### src/rtl/mips_pipeline_memwb_queue_if.sv
// MEM/WB queue bus: MEM-side push, WB-side drain, EX forwarding query and flush.
interface mips_pipeline_memwb_queue_if #(
  parameter int unsigned DATA_W = 32,
  parameter int unsigned REG_W  = 5,
  parameter int unsigned DEPTH  = 2
);
  logic                       flush;
  logic                       inValid;
  logic                       inReady;
  logic                       inRegWrite;
  logic                       inMemToReg;
  logic [REG_W-1:0]           inRegDst;
  logic [DATA_W-1:0]          inAluOut;
  logic [DATA_W-1:0]          inMemOut;
  logic [1:0]                 inLoadSize;
  logic                       inLoadSigned;
  logic                       outValid;
  logic                       outReady;
  logic                       outRegWrite;
  logic [REG_W-1:0]           outRegDst;
  logic [DATA_W-1:0]          outData;
  logic [REG_W-1:0]           fwdReg;
  logic                       fwdHit;
  logic [DATA_W-1:0]          fwdData;
  logic [$clog2(DEPTH):0]     count;

  // Pipeline control side: drives MEM entries, WB consume, forwarding query.
  modport master (
    output flush, inValid, inRegWrite, inMemToReg, inRegDst, inAluOut, inMemOut,
           inLoadSize, inLoadSigned, outReady, fwdReg,
    input  inReady, outValid, outRegWrite, outRegDst, outData, fwdHit, fwdData, count
  );

  // The queue itself.
  modport slave (
    input  flush, inValid, inRegWrite, inMemToReg, inRegDst, inAluOut, inMemOut,
           inLoadSize, inLoadSigned, outReady, fwdReg,
    output inReady, outValid, outRegWrite, outRegDst, outData, fwdHit, fwdData, count
  );
endinterface

### src/rtl/mips_pipeline_memwb_queue.sv
// MEM/WB pipeline stage as a DEPTH-entry elastic queue with load alignment on
// capture, head-entry drain to the register file and youngest-first forwarding.
module mips_pipeline_memwb_queue #(
  parameter int unsigned DATA_W     = 32,
  parameter int unsigned REG_W      = 5,
  parameter int unsigned DEPTH      = 2,
  parameter int unsigned BIG_ENDIAN = 1
) (
  input  logic                              clock,
  input  logic                              reset,
  mips_pipeline_memwb_queue_if.slave        bus
);

  localparam int unsigned PTR_W = $clog2(DEPTH);
  localparam int unsigned CNT_W = PTR_W + 1;

  logic [PTR_W-1:0]  head;
  logic [PTR_W-1:0]  tail;
  logic [CNT_W-1:0]  cnt;
  logic [DEPTH-1:0]  ent_valid;
  logic [DEPTH-1:0]  ent_wr;
  logic [REG_W-1:0]  ent_dst  [DEPTH];
  logic [DATA_W-1:0] ent_data [DEPTH];

  logic              in_ready;
  logic              not_empty;
  logic              push;
  logic              pop;
  logic              cap_wr;
  logic [DATA_W-1:0] cap_data;

  // Selects and extends the loaded byte/half from the aligned memory word.
  function automatic logic [DATA_W-1:0] load_data(
    input logic              mem_to_reg,
    input logic [1:0]        size,
    input logic              sgn,
    input logic [DATA_W-1:0] alu,
    input logic [DATA_W-1:0] mem
  );
    logic [DATA_W-1:0] shifted;
    logic [7:0]        b;
    logic [15:0]       h;
    int unsigned       bsel;
    int unsigned       hsel;
    int unsigned       shamt;
    bsel    = {30'b0, alu[1:0]};
    hsel    = {31'b0, alu[1]};
    shamt   = 0;
    shifted = '0;
    b       = '0;
    h       = '0;
    load_data = alu;
    if (mem_to_reg) begin
      case (size)
        2'd0: begin
          shamt     = (BIG_ENDIAN != 0) ? (DATA_W - 8 - 8 * bsel) : (8 * bsel);
          shifted   = mem >> shamt;
          b         = shifted[7:0];
          load_data = {{(DATA_W-8){sgn & b[7]}}, b};
        end
        2'd1: begin
          shamt     = (BIG_ENDIAN != 0) ? (DATA_W - 16 - 16 * hsel) : (16 * hsel);
          shifted   = mem >> shamt;
          h         = shifted[15:0];
          load_data = {{(DATA_W-16){sgn & h[15]}}, h};
        end
        default: load_data = mem;
      endcase
    end
  endfunction

  // Handshake qualification; inReady looks only at registered occupancy.
  always_comb begin
    in_ready  = (cnt != CNT_W'(DEPTH));
    not_empty = (cnt != '0);
    push      = bus.inValid & in_ready & ~bus.flush;
    pop       = not_empty & bus.outReady & ~bus.flush;
    cap_wr    = bus.inRegWrite & (bus.inRegDst != '0);
    cap_data  = load_data(bus.inMemToReg, bus.inLoadSize, bus.inLoadSigned,
                          bus.inAluOut, bus.inMemOut);
  end

  // Queue storage, pointers and occupancy; flush clears before push/pop.
  always_ff @(posedge clock or posedge reset) begin
    if (reset) begin
      head      <= '0;
      tail      <= '0;
      cnt       <= '0;
      ent_valid <= '0;
      ent_wr    <= '0;
      for (int unsigned k = 0; k < DEPTH; k++) begin
        ent_dst[k]  <= '0;
        ent_data[k] <= '0;
      end
    end else if (bus.flush) begin
      head      <= '0;
      tail      <= '0;
      cnt       <= '0;
      ent_valid <= '0;
    end else begin
      // head == tail only when empty or full, so push and pop never share a slot.
      if (push) begin
        ent_valid[tail] <= 1'b1;
        ent_wr[tail]    <= cap_wr;
        ent_dst[tail]   <= bus.inRegDst;
        ent_data[tail]  <= cap_data;
        tail            <= tail + 1'b1;
      end
      if (pop) begin
        ent_valid[head] <= 1'b0;
        head            <= head + 1'b1;
      end
      case ({push, pop})
        2'b10:   cnt <= cnt + 1'b1;
        2'b01:   cnt <= cnt - 1'b1;
        default: cnt <= cnt;
      endcase
    end
  end

  // Head entry to the WB port, zeroed when empty.
  always_comb begin
    bus.inReady     = in_ready;
    bus.outValid    = not_empty;
    bus.count       = cnt;
    bus.outRegWrite = not_empty ? ent_wr[head]   : 1'b0;
    bus.outRegDst   = not_empty ? ent_dst[head]  : '0;
    bus.outData     = not_empty ? ent_data[head] : '0;
  end

  // Forwarding: walk oldest to youngest so the youngest match is the last written.
  always_comb begin
    logic [PTR_W-1:0] idx;
    idx         = '0;
    bus.fwdHit  = 1'b0;
    bus.fwdData = '0;
    for (int unsigned k = 0; k < DEPTH; k++) begin
      idx = head + PTR_W'(k);
      if (ent_valid[idx] && ent_wr[idx] && (ent_dst[idx] == bus.fwdReg) &&
          (bus.fwdReg != '0)) begin
        bus.fwdHit  = 1'b1;
        bus.fwdData = ent_data[idx];
      end
    end
  end

endmodule

### src/flat_wrapper.sv
// flat-port wrapper written by rule: the top's interface ports become plain ports
module mips_pipeline_memwb_queue_flat 
#(
  parameter int unsigned DATA_W     = 32,
  parameter int unsigned REG_W      = 5,
  parameter int unsigned DEPTH      = 2,
  parameter int unsigned BIG_ENDIAN = 1
)
  (clock, reset, bus_flush, bus_inValid, bus_inRegWrite, bus_inMemToReg, bus_inRegDst, bus_inAluOut, bus_inMemOut, bus_inLoadSize, bus_inLoadSigned, bus_outReady, bus_fwdReg, bus_inReady, bus_outValid, bus_outRegWrite, bus_outRegDst, bus_outData, bus_fwdHit, bus_fwdData, bus_count);
  mips_pipeline_memwb_queue_if #(.DATA_W(DATA_W), .REG_W(REG_W), .DEPTH(DEPTH)) bus_i ();
  input  logic clock;
  input  logic reset;
  input wire logic [$bits(bus_i.flush)-1:0] bus_flush;
  input wire logic [$bits(bus_i.inValid)-1:0] bus_inValid;
  input wire logic [$bits(bus_i.inRegWrite)-1:0] bus_inRegWrite;
  input wire logic [$bits(bus_i.inMemToReg)-1:0] bus_inMemToReg;
  input wire logic [$bits(bus_i.inRegDst)-1:0] bus_inRegDst;
  input wire logic [$bits(bus_i.inAluOut)-1:0] bus_inAluOut;
  input wire logic [$bits(bus_i.inMemOut)-1:0] bus_inMemOut;
  input wire logic [$bits(bus_i.inLoadSize)-1:0] bus_inLoadSize;
  input wire logic [$bits(bus_i.inLoadSigned)-1:0] bus_inLoadSigned;
  input wire logic [$bits(bus_i.outReady)-1:0] bus_outReady;
  input wire logic [$bits(bus_i.fwdReg)-1:0] bus_fwdReg;
  output wire logic [$bits(bus_i.inReady)-1:0] bus_inReady;
  output wire logic [$bits(bus_i.outValid)-1:0] bus_outValid;
  output wire logic [$bits(bus_i.outRegWrite)-1:0] bus_outRegWrite;
  output wire logic [$bits(bus_i.outRegDst)-1:0] bus_outRegDst;
  output wire logic [$bits(bus_i.outData)-1:0] bus_outData;
  output wire logic [$bits(bus_i.fwdHit)-1:0] bus_fwdHit;
  output wire logic [$bits(bus_i.fwdData)-1:0] bus_fwdData;
  output wire logic [$bits(bus_i.count)-1:0] bus_count;
  assign bus_i.flush = bus_flush;
  assign bus_i.inValid = bus_inValid;
  assign bus_i.inRegWrite = bus_inRegWrite;
  assign bus_i.inMemToReg = bus_inMemToReg;
  assign bus_i.inRegDst = bus_inRegDst;
  assign bus_i.inAluOut = bus_inAluOut;
  assign bus_i.inMemOut = bus_inMemOut;
  assign bus_i.inLoadSize = bus_inLoadSize;
  assign bus_i.inLoadSigned = bus_inLoadSigned;
  assign bus_i.outReady = bus_outReady;
  assign bus_i.fwdReg = bus_fwdReg;
  assign bus_inReady = bus_i.inReady;
  assign bus_outValid = bus_i.outValid;
  assign bus_outRegWrite = bus_i.outRegWrite;
  assign bus_outRegDst = bus_i.outRegDst;
  assign bus_outData = bus_i.outData;
  assign bus_fwdHit = bus_i.fwdHit;
  assign bus_fwdData = bus_i.fwdData;
  assign bus_count = bus_i.count;
  mips_pipeline_memwb_queue #(.DATA_W(DATA_W), .REG_W(REG_W), .DEPTH(DEPTH), .BIG_ENDIAN(BIG_ENDIAN)) u_core (.clock(clock), .reset(reset), .bus(bus_i));
endmodule
### config.mk
export PLATFORM = ihp-sg13g2
export DESIGN_NAME = mips_pipeline_memwb_queue_flat
export DESIGN_NICKNAME = d
export VERILOG_FILES = /design/src/rtl/mips_pipeline_memwb_queue_if.sv /design/src/rtl/mips_pipeline_memwb_queue.sv /design/src/flat_wrapper.sv
export SDC_FILE = /design/constraint.sdc
export NUM_CORES = 1
export LEC_CHECK = 0
export BUFFER_PORTS_ARGS = -buffer_cell sg13g2_buf_1
export CAP_MARGIN = 20
export CELL_PAD_IN_SITES_DETAIL_PLACEMENT = 0
export CELL_PAD_IN_SITES_GLOBAL_PLACEMENT = 1
export CORE_MARGIN = 25
export CORE_UTILIZATION = 45
export CTS_BUF_LIST = sg13g2_buf_4
export CTS_CLUSTER_DIAMETER = 40
export CTS_CLUSTER_SIZE = 8
export DETAILED_ROUTE_END_ITERATION = 10
export GPL_ROUTABILITY_DRIVEN = 0
export PLACE_DENSITY_LB_ADDON = 0.1
export REMOVE_ABC_BUFFERS = 1
export SYNTH_ARGS = -nofsm -noshare
export SYNTH_HDL_FRONTEND = slang
export SYNTH_SLANG_ARGS = --single-unit
### constraint.sdc
create_clock -name clock -period 4.47 [get_ports clock]
set_clock_uncertainty 0.05 [all_clocks]
set_input_delay 0.447 -clock clock [delete_from_list [all_inputs] [get_ports clock]]
set_output_delay 0.447 -clock clock [all_outputs]
set_load 0.05 [all_outputs]
==> results of run 1 <==
==> logic make-up after synthesis <==
| family | after synthesis |
|---|---|
| multiplexers | 38 |
| buffers and inverters | 84 |
| AO/OA/AOI/OAI | 202 |
| XOR/XNOR | 9 |
| AND/OR/NAND/NOR | 344 |
| flip-flops | 82 |
==> how the worst max path moves through the flow <==
stage | from | to | cells after the start
2_1_floorplan | u_core.head | bus_fwdData[10] | 6
3_3_place_gp | u_core.head | bus_fwdData[12] | 12
3_5_place_dp | u_core.head | bus_fwdData[12] | 12
4_1_cts | u_core.head | bus_fwdData[12] | 12
5_1_grt | u_core.head | bus_fwdData[14] | 12
6_report | u_core.head | bus_fwdData[12] | 12
==> report_power, final <==
group	switching, mW	internal [mW]	total, mW
registers	0.103	1.22	1.33
logic	0.274	0.154	0.428
clock network	0.178	0.148	0.327
total	0.556	1.53	2.08
==> layout make-up <==
cell class / count / area [µm²] / area share
clock buffer: 17 / 246.8 / 0.02044
clock inverter: 14 / 76.20 / 0.006313
inverter: 12 / 65.32 / 0.005411
multi-input combinational: 593 / 5772 / 0.4781
sequential: 82 / 4017 / 0.3328
timing repair buffer: 261 / 1894 / 0.1569
==> critical path: cells and delay by family, from the launching register on <==
kind	cells	cell delay, ns
muxes	1	0.24
DFF	1	0.22
buffers and inverters	6	1.21
AOI/OAI and AO/OA	1	0.17
and+or+nand+nor	4	0.58
==> flip-flops by register name, indices dropped and copies added (netlist names) <==
name / count
u_core.bus.count: 2
u_core.ent_data: 64
u_core.ent_dst: 10
u_core.ent_valid: 2
u_core.ent_wr: 2
u_core.head: 1
u_core.tail: 1
==> routing by layer <==
metal / share of wire / wire length, µm / track usage / vias to the layer above
Metal3: 0.45 / 13150 / 0.1495 / 200
Metal4: 0.035 / 1033 / 0 / 0
Metal1: - / - / - / 3192
Metal5: 0 / 0 / 0 / -
Metal2: 0.52 / 15070 / 0.2356 / 2995
==> synth_stat cells <==
library cell,count
xnor2_1,5
nor2_1,16
and4_1,1
nor3_1,6
dfrbpq_1,82
or4_1,1
buf_4,6
a221oi_1,32
xor2_1,4
nand4_1,45
mux2_1,37
a22oi_1,13
nand3b_1,5
or2_1,29
nor2b_1,5
nor4_1,1
nand2b_1,2
and2_1,11
nand3_1,33
nand2_1,182
buf_2,14
a21oi_1,64
buf_8,5
nor3_2,1
o21ai_1,93
buf_16,1
mux4_1,1
and3_1,5
nand2_2,1
buf_1,46
inv_1,12
==> impl_metrics.env, run 1 <==
export IMPL_numCtsBuffers=17
export IMPL_tapCellCount=0
export IMPL_drv_slew=0
export IMPL_yosys_mux_area_fraction=0.06715
export IMPL_h_tree_depth=4
export IMPL_grt_pass1_vias=6424
export IMPL_path_class="flip-flop to output port"
export IMPL_power_leakage_nw=726.7
export IMPL_syn2layout_area_growth_pct=14.25
export IMPL_dp_cells=948
export IMPL_cts_tree="built"
export IMPL_final_cell_mix="buf_1 (261), nand2_1 (182), o21ai_1 (93)"
export IMPL_synth_area_leaders="dfrbpq_1 (38%), nand2_1 (13%), o21ai_1 (8.0%)"
export IMPL_min_delay_start="u_core.ent_data[43]"
export IMPL_netlist_area_um2=10570
export IMPL_nets=1051
export IMPL_hold_path_depth=2
export IMPL_worstMarginPinSlew_ns=0.4495
export IMPL_worstReg2RegEnd="u_core.ent_data[9]"
export IMPL_dpl_instance_area_um2=11750
export IMPL_place_ws_ns=1.635
export IMPL_cts_setup_buffers=0
export IMPL_remaining_drc_errors=0
export IMPL_cp_common_cell="buf_1"
export IMPL_overflow=0
export IMPL_vdd_ir_drop_max_uv=3261
export IMPL_die_w_um=203.2
export IMPL_r2r_setup_slack_ns=2.45
export IMPL_yosysSeqAreaShare=0.3802
export IMPL_hold_ws_ns=0.2493
export IMPL_grt_setup_unrepaired="no"
export IMPL_start_util=0.4578
export IMPL_diodes=0
export IMPL_r2r_worst_path_cells=12
export IMPL_yosysTopAreaCell="dfrbpq_1"
export IMPL_p_per_area_nw_per_um2=172.5
export IMPL_slowest_delay_ns=0.25
export IMPL_fmax_ghz=0.3114
export IMPL_synth_xor_area_share=0.01237
export IMPL_final_common_cell="buf_1"
export IMPL_vias_per_cell=6.524
export IMPL_finalCritPeriodShare=0.7185
export IMPL_setup_ws_ns=1.258
export IMPL_worst_setup_path_start_kind="flip-flop"
export IMPL_crit_path_top_delay_cell="buf_1"
export IMPL_wirelength_um=29250
export IMPL_synthSimpleGateAreaFrac=0.2746
export IMPL_critPathRequiredTime_ns=3.97
export IMPL_layout_drive_gt1_share=0.01941
export IMPL_status="complete, but fails checks"
export IMPL_dp_hpwl_um=24230
export IMPL_final_core_util=0.5230
export IMPL_timing_rr_start="u_core.bus.count[1]"
export IMPL_slew_headroom=0.8207
export IMPL_arrival_ns=2.71
export IMPL_dr_first_iter_drc_count=390
export IMPL_path_cells="buf_1, buf_1, mux2_1, or2_1, a221oi_1, and3_1, buf_1, buf_1, buf_1, nand4_1, nand4_1, buf_1"
export IMPL_finalSetupTns_ns=0
export IMPL_holdPathEnd="u_core.ent_data[43]"
export IMPL_final_antenna_net_count=0
export IMPL_cts_root_buf="buf_4"
export IMPL_cts_reportedPaths_clkPinSlew_ns=0.05
export IMPL_crit_path_max_fanout=8
export IMPL_layout_min_cycle_time_ns=3.212
export IMPL_synth_compound_area_frac=0.1921
export IMPL_antenna_found_initial=0
export IMPL_die_h_um=203.2
export IMPL_cts_sinks=82
export IMPL_syn_inst=759
export IMPL_port_buffers=158
export IMPL_synth_seq_cells=82
export IMPL_endpoint_kind="output port"
export IMPL_vias=6387
export IMPL_finalHoldViolations=0
export IMPL_finalSetupViolCount=0
export IMPL_syn_mean_instance_area_um2=13.92
export IMPL_drv_fanout=1
export IMPL_io_pins=159
export IMPL_core_area_um2=23080
export IMPL_clock_latency_ns=0.30
export IMPL_hold_buffers=0
export IMPL_yosys_area_top_type_share=0.3802
export IMPL_grt_util_all_layers=0.09400
export IMPL_rows=40
export IMPL_n_fill_cell=1402
export IMPL_dieArea_um2=41300
export IMPL_stdcell_count=979
export IMPL_ctsResizeCount=0
export IMPL_finalPower_mw=2.082
export IMPL_synth_cell_types=31
export IMPL_wl_per_cell_um=29.88
export IMPL_first_pass_iters=6
export IMPL_synth_comb_area_leader="simple AND/OR/NAND/NOR gates"
export IMPL_clock_path_buffers=2
export IMPL_min_path_type="flip-flop to flip-flop"
export IMPL_cap_violations=0
export IMPL_stdcell_area_um2=12070
export IMPL_grt_max_degree=17
export IMPL_grt_pass1_wl_um=44740
export IMPL_violations="fanout limit"
export IMPL_yosys_warnings=1
(Power assumes the default switching activity.)
==> inputs of run 2 (changes only) <==
--- a/config.mk
+++ b/config.mk
@@ -10,7 +10,7 @@
 export CELL_PAD_IN_SITES_DETAIL_PLACEMENT = 0
 export CELL_PAD_IN_SITES_GLOBAL_PLACEMENT = 1
 export CORE_MARGIN = 25
-export CORE_UTILIZATION = 45
+export CORE_UTILIZATION = 39
 export CTS_BUF_LIST = sg13g2_buf_4
 export CTS_CLUSTER_DIAMETER = 40
 export CTS_CLUSTER_SIZE = 8
==> constraint.sdc (replaced) <==
create_clock -name clock -period 2.76 [get_ports clock]
set_clock_uncertainty 0.05 [all_clocks]
set_input_delay 0.276 -clock clock [delete_from_list [all_inputs] [get_ports clock]]
set_output_delay 0.276 -clock clock [all_outputs]
set_load 0.05 [all_outputs]
==> run 2 against run 1 <==
Against the previous run:
- the flow still finishes with violations (fanout limit)
- critical path depth decreased by 2
- via count decreased by 1.0%
- clock-buffer cell count did not move
- design area is 3.9% higher
- first-iteration DRC count increased by 14%
- sequential share of layout area shrank 1.2 points
- cell count grew 0.41%
- critical path type unchanged
- highest routed layer is now Metal5
==> impl_metrics.env, run 2 (same netlist as run 1, synthesis figures left out) <==
export IMPL_antenna_found_initial=0
export IMPL_finalCritPeriodShare=0.9158
export IMPL_dp_cells=952
export IMPL_clock_path_buffers=2
export IMPL_core_area_um2=26600
export IMPL_vdd_ir_drop_max_uv=6387
export IMPL_rows=43
export IMPL_drv_slew=0
export IMPL_h_tree_depth=4
export IMPL_wl_per_cell_um=31.72
export IMPL_numCtsBuffers=17
export IMPL_hold_ws_ns=0.1380
export IMPL_finalHoldViolations=0
export IMPL_stdcell_count=983
export IMPL_dr_first_iter_drc_count=443
export IMPL_dieArea_um2=46050
export IMPL_vias=6322
export IMPL_n_fill_cell=1680
export IMPL_largest_reg_flops=64
export IMPL_clock_latency_ns=0.30
export IMPL_vias_per_cell=6.431
export IMPL_critPathRequiredTime_ns=2.43
export IMPL_first_pass_iters=5
export IMPL_grt_pass1_vias=6313
export IMPL_finalPower_mw=3.397
export IMPL_nets=1055
export IMPL_cts_reportedPaths_clkPinSlew_ns=0.05
export IMPL_drv_fanout=1
export IMPL_p_per_area_nw_per_um2=270.9
export IMPL_remaining_drc_errors=0
export IMPL_die_w_um=214.6
export IMPL_finalSetupViolCount=0
export IMPL_status="complete, but fails checks"
export IMPL_power_leakage_nw=931.5
export IMPL_overflow=0
export IMPL_regMostFlops="u_core.ent_data"
export IMPL_cts_root_buf="buf_4"
export IMPL_hold_buffers=0
export IMPL_fmax_ghz=0.3956
export IMPL_grt_max_degree=17
export IMPL_cap_violations=0
export IMPL_grt_pass1_wl_um=46250
export IMPL_arrival_ns=2.20
export IMPL_io_pins=159
export IMPL_diodes=0
export IMPL_violations="fanout limit"
export IMPL_final_cell_mix="buf_1 (232), nand2_1 (182), o21ai_1 (93)"
export IMPL_syn2layout_area_growth_pct=18.67
export IMPL_largestRegisters="u_core.ent_data x64, u_core.ent_dst x10"
export IMPL_min_path_type="input pin to flip-flop"
export IMPL_final_antenna_net_count=0
export IMPL_finalSetupTns_ns=0
export IMPL_grt_setup_unrepaired="no"
export IMPL_tapCellCount=0
export IMPL_dp_hpwl_um=26120
export IMPL_path_class="flip-flop to output port"
export IMPL_grt_util_all_layers=0.08990
export IMPL_worst_setup_path_start_kind="flip-flop"
export IMPL_port_buffers=158
export IMPL_start_util=0.3971
export IMPL_worstMarginPinSlew_ns=0.5531
export IMPL_endpoint_kind="output port"
export IMPL_layout_drive_gt1_share=0.05290
export IMPL_cts_tree="built"
export IMPL_wirelength_um=31180
export IMPL_cts_sinks=82
export IMPL_final_common_cell="buf_1"
export IMPL_crit_path_max_fanout=8
export IMPL_layout_min_cycle_time_ns=2.528
export IMPL_slew_headroom=0.7794
export IMPL_die_h_um=214.6
-- run 2: through the flow --
stage | area [µm²] | utilization | setup slack, ns
after global placement | 12210 | 0.4590 | 0.6169
final | 12540 | 0.4713 | 0.2325
after global routing | 12540 | 0.4713 | 0.04202
after floorplan | 9854 | - | -0.6057
after CTS | 12540 | 0.4712 | 0.2049
after detailed placement | 12210 | 0.4590 | 0.5485
-- run 2: worst paths after layout --
check	startpoint	end	slack [ns]	depth (start not counted)
max reg2reg	u_core.bus.count[1]	u_core.ent_data[63]	1.08	11
max	u_core.head	bus_fwdData[31]	0.23	10
min in group asynchronous	reset	u_core.ent_dst[4]	0.25	2
max in group asynchronous	reset	u_core.ent_data[60]	1.66	5
min	bus_inRegWrite	u_core.ent_wr[0]	0.14	3
min reg2reg	u_core.ent_data[58]	u_core.ent_data[58]	0.26	2
-- run 2: layer usage --
metal / vias up / global-route usage / wire, µm
Metal3: 164 / 0.1367 / 13500
Metal2: 2955 / 0.2313 / 16860
Metal5: - / 0 / 4
Metal4: 2 / 0.002025 / 816
Metal1: 3201 / - / -
-- run 2: final cells by class --
class                           count  area (µm²)  share of cell area
Multi-Input combinational cell    593        5772              0.4603
Sequential cell                    82        4017              0.3204
Timing Repair Buffer              265        2361              0.1883
Clock buffer                       17       246.8             0.01968
Clock inverter                     14       76.20            0.006078
Inverter                           12       65.32            0.005210
-- run 2: report_power, final --
group	total, mW	internal, mW	switching [mW]
Clock	0.534	0.240	0.294
Combinational	0.710	0.254	0.456
Sequential	2.15	1.98	0.172
-- run 2: worst max-delay path, cell delays in order (launching register included) --
cell	delay, ns
dfrbpq_1	0.20
buf_1	0.20
mux2_1	0.21
xnor2_1	0.09
and4_1	0.19
buf_1	0.18
buf_1	0.16
buf_1	0.23
a221oi_1	0.13
or2_1	0.12
buf_1	0.18
-- run 2: repair_timing --
action / CTS / global route
resized for setup: 0 / 1
hold endpoints to repair: 0 / 0
setup buffers: 0 / 0
setup endpoints to repair: 0 / 1
==> inputs of run 3 (changes only) <==
--- a/config.mk
+++ b/config.mk
@@ -17,6 +17,7 @@
 export DETAILED_ROUTE_END_ITERATION = 10
 export GPL_ROUTABILITY_DRIVEN = 0
 export PLACE_DENSITY_LB_ADDON = 0.1
+export RECOVER_POWER = 25
 export REMOVE_ABC_BUFFERS = 1
 export SYNTH_ARGS = -nofsm -noshare
 export SYNTH_HDL_FRONTEND = slang
==> run 3 against run 2 <==
Against the previous run:
- the run still ends with fanout limit unresolved
- flip-flop and latch count unchanged
- via count decreased by 0.46%
- total power about the same
- core utilization about the same
- design area about the same
- hold slack about the same
- clock power about the same
- cell count unchanged
- clock-buffer cell count unchanged
- combinational power about the same
- sequential power about the same
- critical endpoint unchanged
==> impl_metrics.env, run 3 (same netlist as run 1, synthesis figures left out) <==
export IMPL_status="complete, but fails checks"
export IMPL_violations="fanout limit"
export IMPL_cp_depth=10
export IMPL_wirelength_um=31170
export IMPL_antenna_found_initial=0
export IMPL_layout_min_cycle_time_ns=2.526
export IMPL_final_cell_mix="buf_1 (233), nand2_1 (182), o21ai_1 (93)"
export IMPL_largestRegisters="u_core.ent_data x64, u_core.ent_dst x10"
export IMPL_min_path_type="input pin to flip-flop"
export IMPL_power_leakage_nw=931.8
export IMPL_crit_path_top_delay_cell="buf_1"
export IMPL_finalCritPeriodShare=0.9153
export IMPL_critPathRequiredTime_ns=2.43
export IMPL_finalSetupViolCount=0
export IMPL_place_ws_ns=0.5485
export IMPL_cp_common_cell="buf_1"
export IMPL_io_pins=159
export IMPL_die_w_um=214.6
export IMPL_dr_first_iter_drc_count=438
export IMPL_worst_setup_path_start_kind="flip-flop"
export IMPL_tapCellCount=0
export IMPL_drv_slew=0
export IMPL_grt_max_degree=17
export IMPL_r2r_worst_path_cells=11
export IMPL_slowest_delay_ns=0.23
export IMPL_path_cells="buf_1, mux2_1, xnor2_1, and4_1, buf_1, buf_1, buf_1, a221oi_1, or2_1, buf_1"
export IMPL_die_h_um=214.6
export IMPL_cts_tree="built"
export IMPL_clock_path_buffers=2
export IMPL_h_tree_depth=4
export IMPL_worstMarginPinSlew_ns=0.5531
export IMPL_wl_per_cell_um=31.71
export IMPL_grt_util_all_layers=0.08990
export IMPL_hold_buffers=0
export IMPL_path_buf_inv=5
export IMPL_largest_reg_flops=64
export IMPL_cap_violations=0
export IMPL_path_class="flip-flop to output port"
export IMPL_vias=6293
export IMPL_first_pass_iters=5
export IMPL_start_util=0.3971
export IMPL_p_per_area_nw_per_um2=270.9
export IMPL_clock_latency_ns=0.30
export IMPL_final_common_cell="buf_1"
export IMPL_slew_headroom=0.7794
export IMPL_dieArea_um2=46050
export IMPL_finalHoldViolations=0
export IMPL_remaining_drc_errors=0
export IMPL_grt_pass1_wl_um=46250
export IMPL_fmax_ghz=0.3959
export IMPL_vdd_ir_drop_max_uv=6391
export IMPL_crit_path_max_fanout=8
export IMPL_setup_ws_ns=0.2338
export IMPL_cts_root_buf="buf_4"
export IMPL_cts_sinks=82
export IMPL_vias_per_cell=6.402
export IMPL_cts_reportedPaths_clkPinSlew_ns=0.05
export IMPL_nets=1055
export IMPL_core_area_um2=26600
export IMPL_port_buffers=158
export IMPL_drv_fanout=1
export IMPL_stdcell_count=983
export IMPL_finalSetupTns_ns=0
export IMPL_numCtsBuffers=17
export IMPL_n_fill_cell=1679
export IMPL_dp_cells=952
export IMPL_syn2layout_area_growth_pct=18.65
export IMPL_overflow=0
export IMPL_grt_setup_unrepaired="no"
export IMPL_final_antenna_net_count=0
export IMPL_rows=43
export IMPL_regMostFlops="u_core.ent_data"
export IMPL_arrival_ns=2.20
export IMPL_diodes=0
export IMPL_layout_drive_gt1_share=0.05188
export IMPL_critPathTopFamily="buffers and inverters"
export IMPL_endpoint_kind="output port"
export IMPL_hold_path_depth=3
export IMPL_dp_hpwl_um=26120
export IMPL_grt_pass1_vias=6313
-- run 3: cell count changes in the layout (fill, tap and decap cells not counted) --
cell | before | now
buf_2 | 7 | 6
buf_1 | 232 | 233
-- run 3: per-stage QoR --
| step | cell area (µm²) | total power, mW | utilization | hold slack (ns) |
|---|---|---|---|---|
| 5_1_grt | 12540 | 3.558 | 0.4712 | 0.1103 |
| 2_1_floorplan | 9854 | 2.598 | - | 0.2226 |
| 3_5_place_dp | 12210 | 2.879 | 0.4590 | 0.2412 |
| 4_1_cts | 12540 | 3.407 | 0.4712 | 0.1222 |
| 6_report | 12540 | 3.396 | 0.4712 | 0.1380 |
| 3_3_place_gp | 12210 | 2.856 | 0.4590 | 0.2324 |
-- run 3: worst register-to-register path: cells and delay by family (launching register included) --
family	cells	stage delay, ns
compound gates	1	0.05
buf+inv	5	0.71
flops	1	0.24
simple gates	5	0.51
-- run 3: timing repair --
item,4_1_cts,5_1_grt
setup buffers,0,0
gates resized for setup,0,1
endpoints found under the setup margin,0,1
-- run 3: area by class of cell --
class / count / area [µm²] / area share
sequential: 82 / 4017 / 0.3205
inverter: 12 / 65.32 / 0.005211
multi-input combinational: 593 / 5772 / 0.4604
timing repair buffer: 265 / 2359 / 0.1882
clock buffer: 17 / 246.8 / 0.01968
clock inverter: 14 / 76.20 / 0.006079
-- run 3: final timing paths --
path                                      from                   to  slack [ns]
max                                u_core.head      bus_fwdData[31]        0.23
max in group asynchronous                reset   u_core.ent_data[7]        1.65
min in group asynchronous                reset    u_core.ent_dst[4]        0.25
min reg2reg                u_core.ent_data[58]  u_core.ent_data[58]        0.26
min                             bus_inRegWrite     u_core.ent_wr[0]        0.14
max reg2reg                u_core.bus.count[1]  u_core.ent_data[63]        1.08
-- run 3: where the power goes --
group | switching, mW | internal (mW)
logic | 0.456 | 0.253
registers | 0.172 | 1.98
clock network | 0.293 | 0.240
total | 0.921 | 2.47
-- run 3: metal layers --
layer   GRT usage  routed length, µm  vias to the layer above
Metal4   0.002025                784                        0
Metal1          -                  -                     3200
Metal2     0.2313              16870                     2946
Metal5          0                  0                        -
Metal3     0.1367              13510                      147
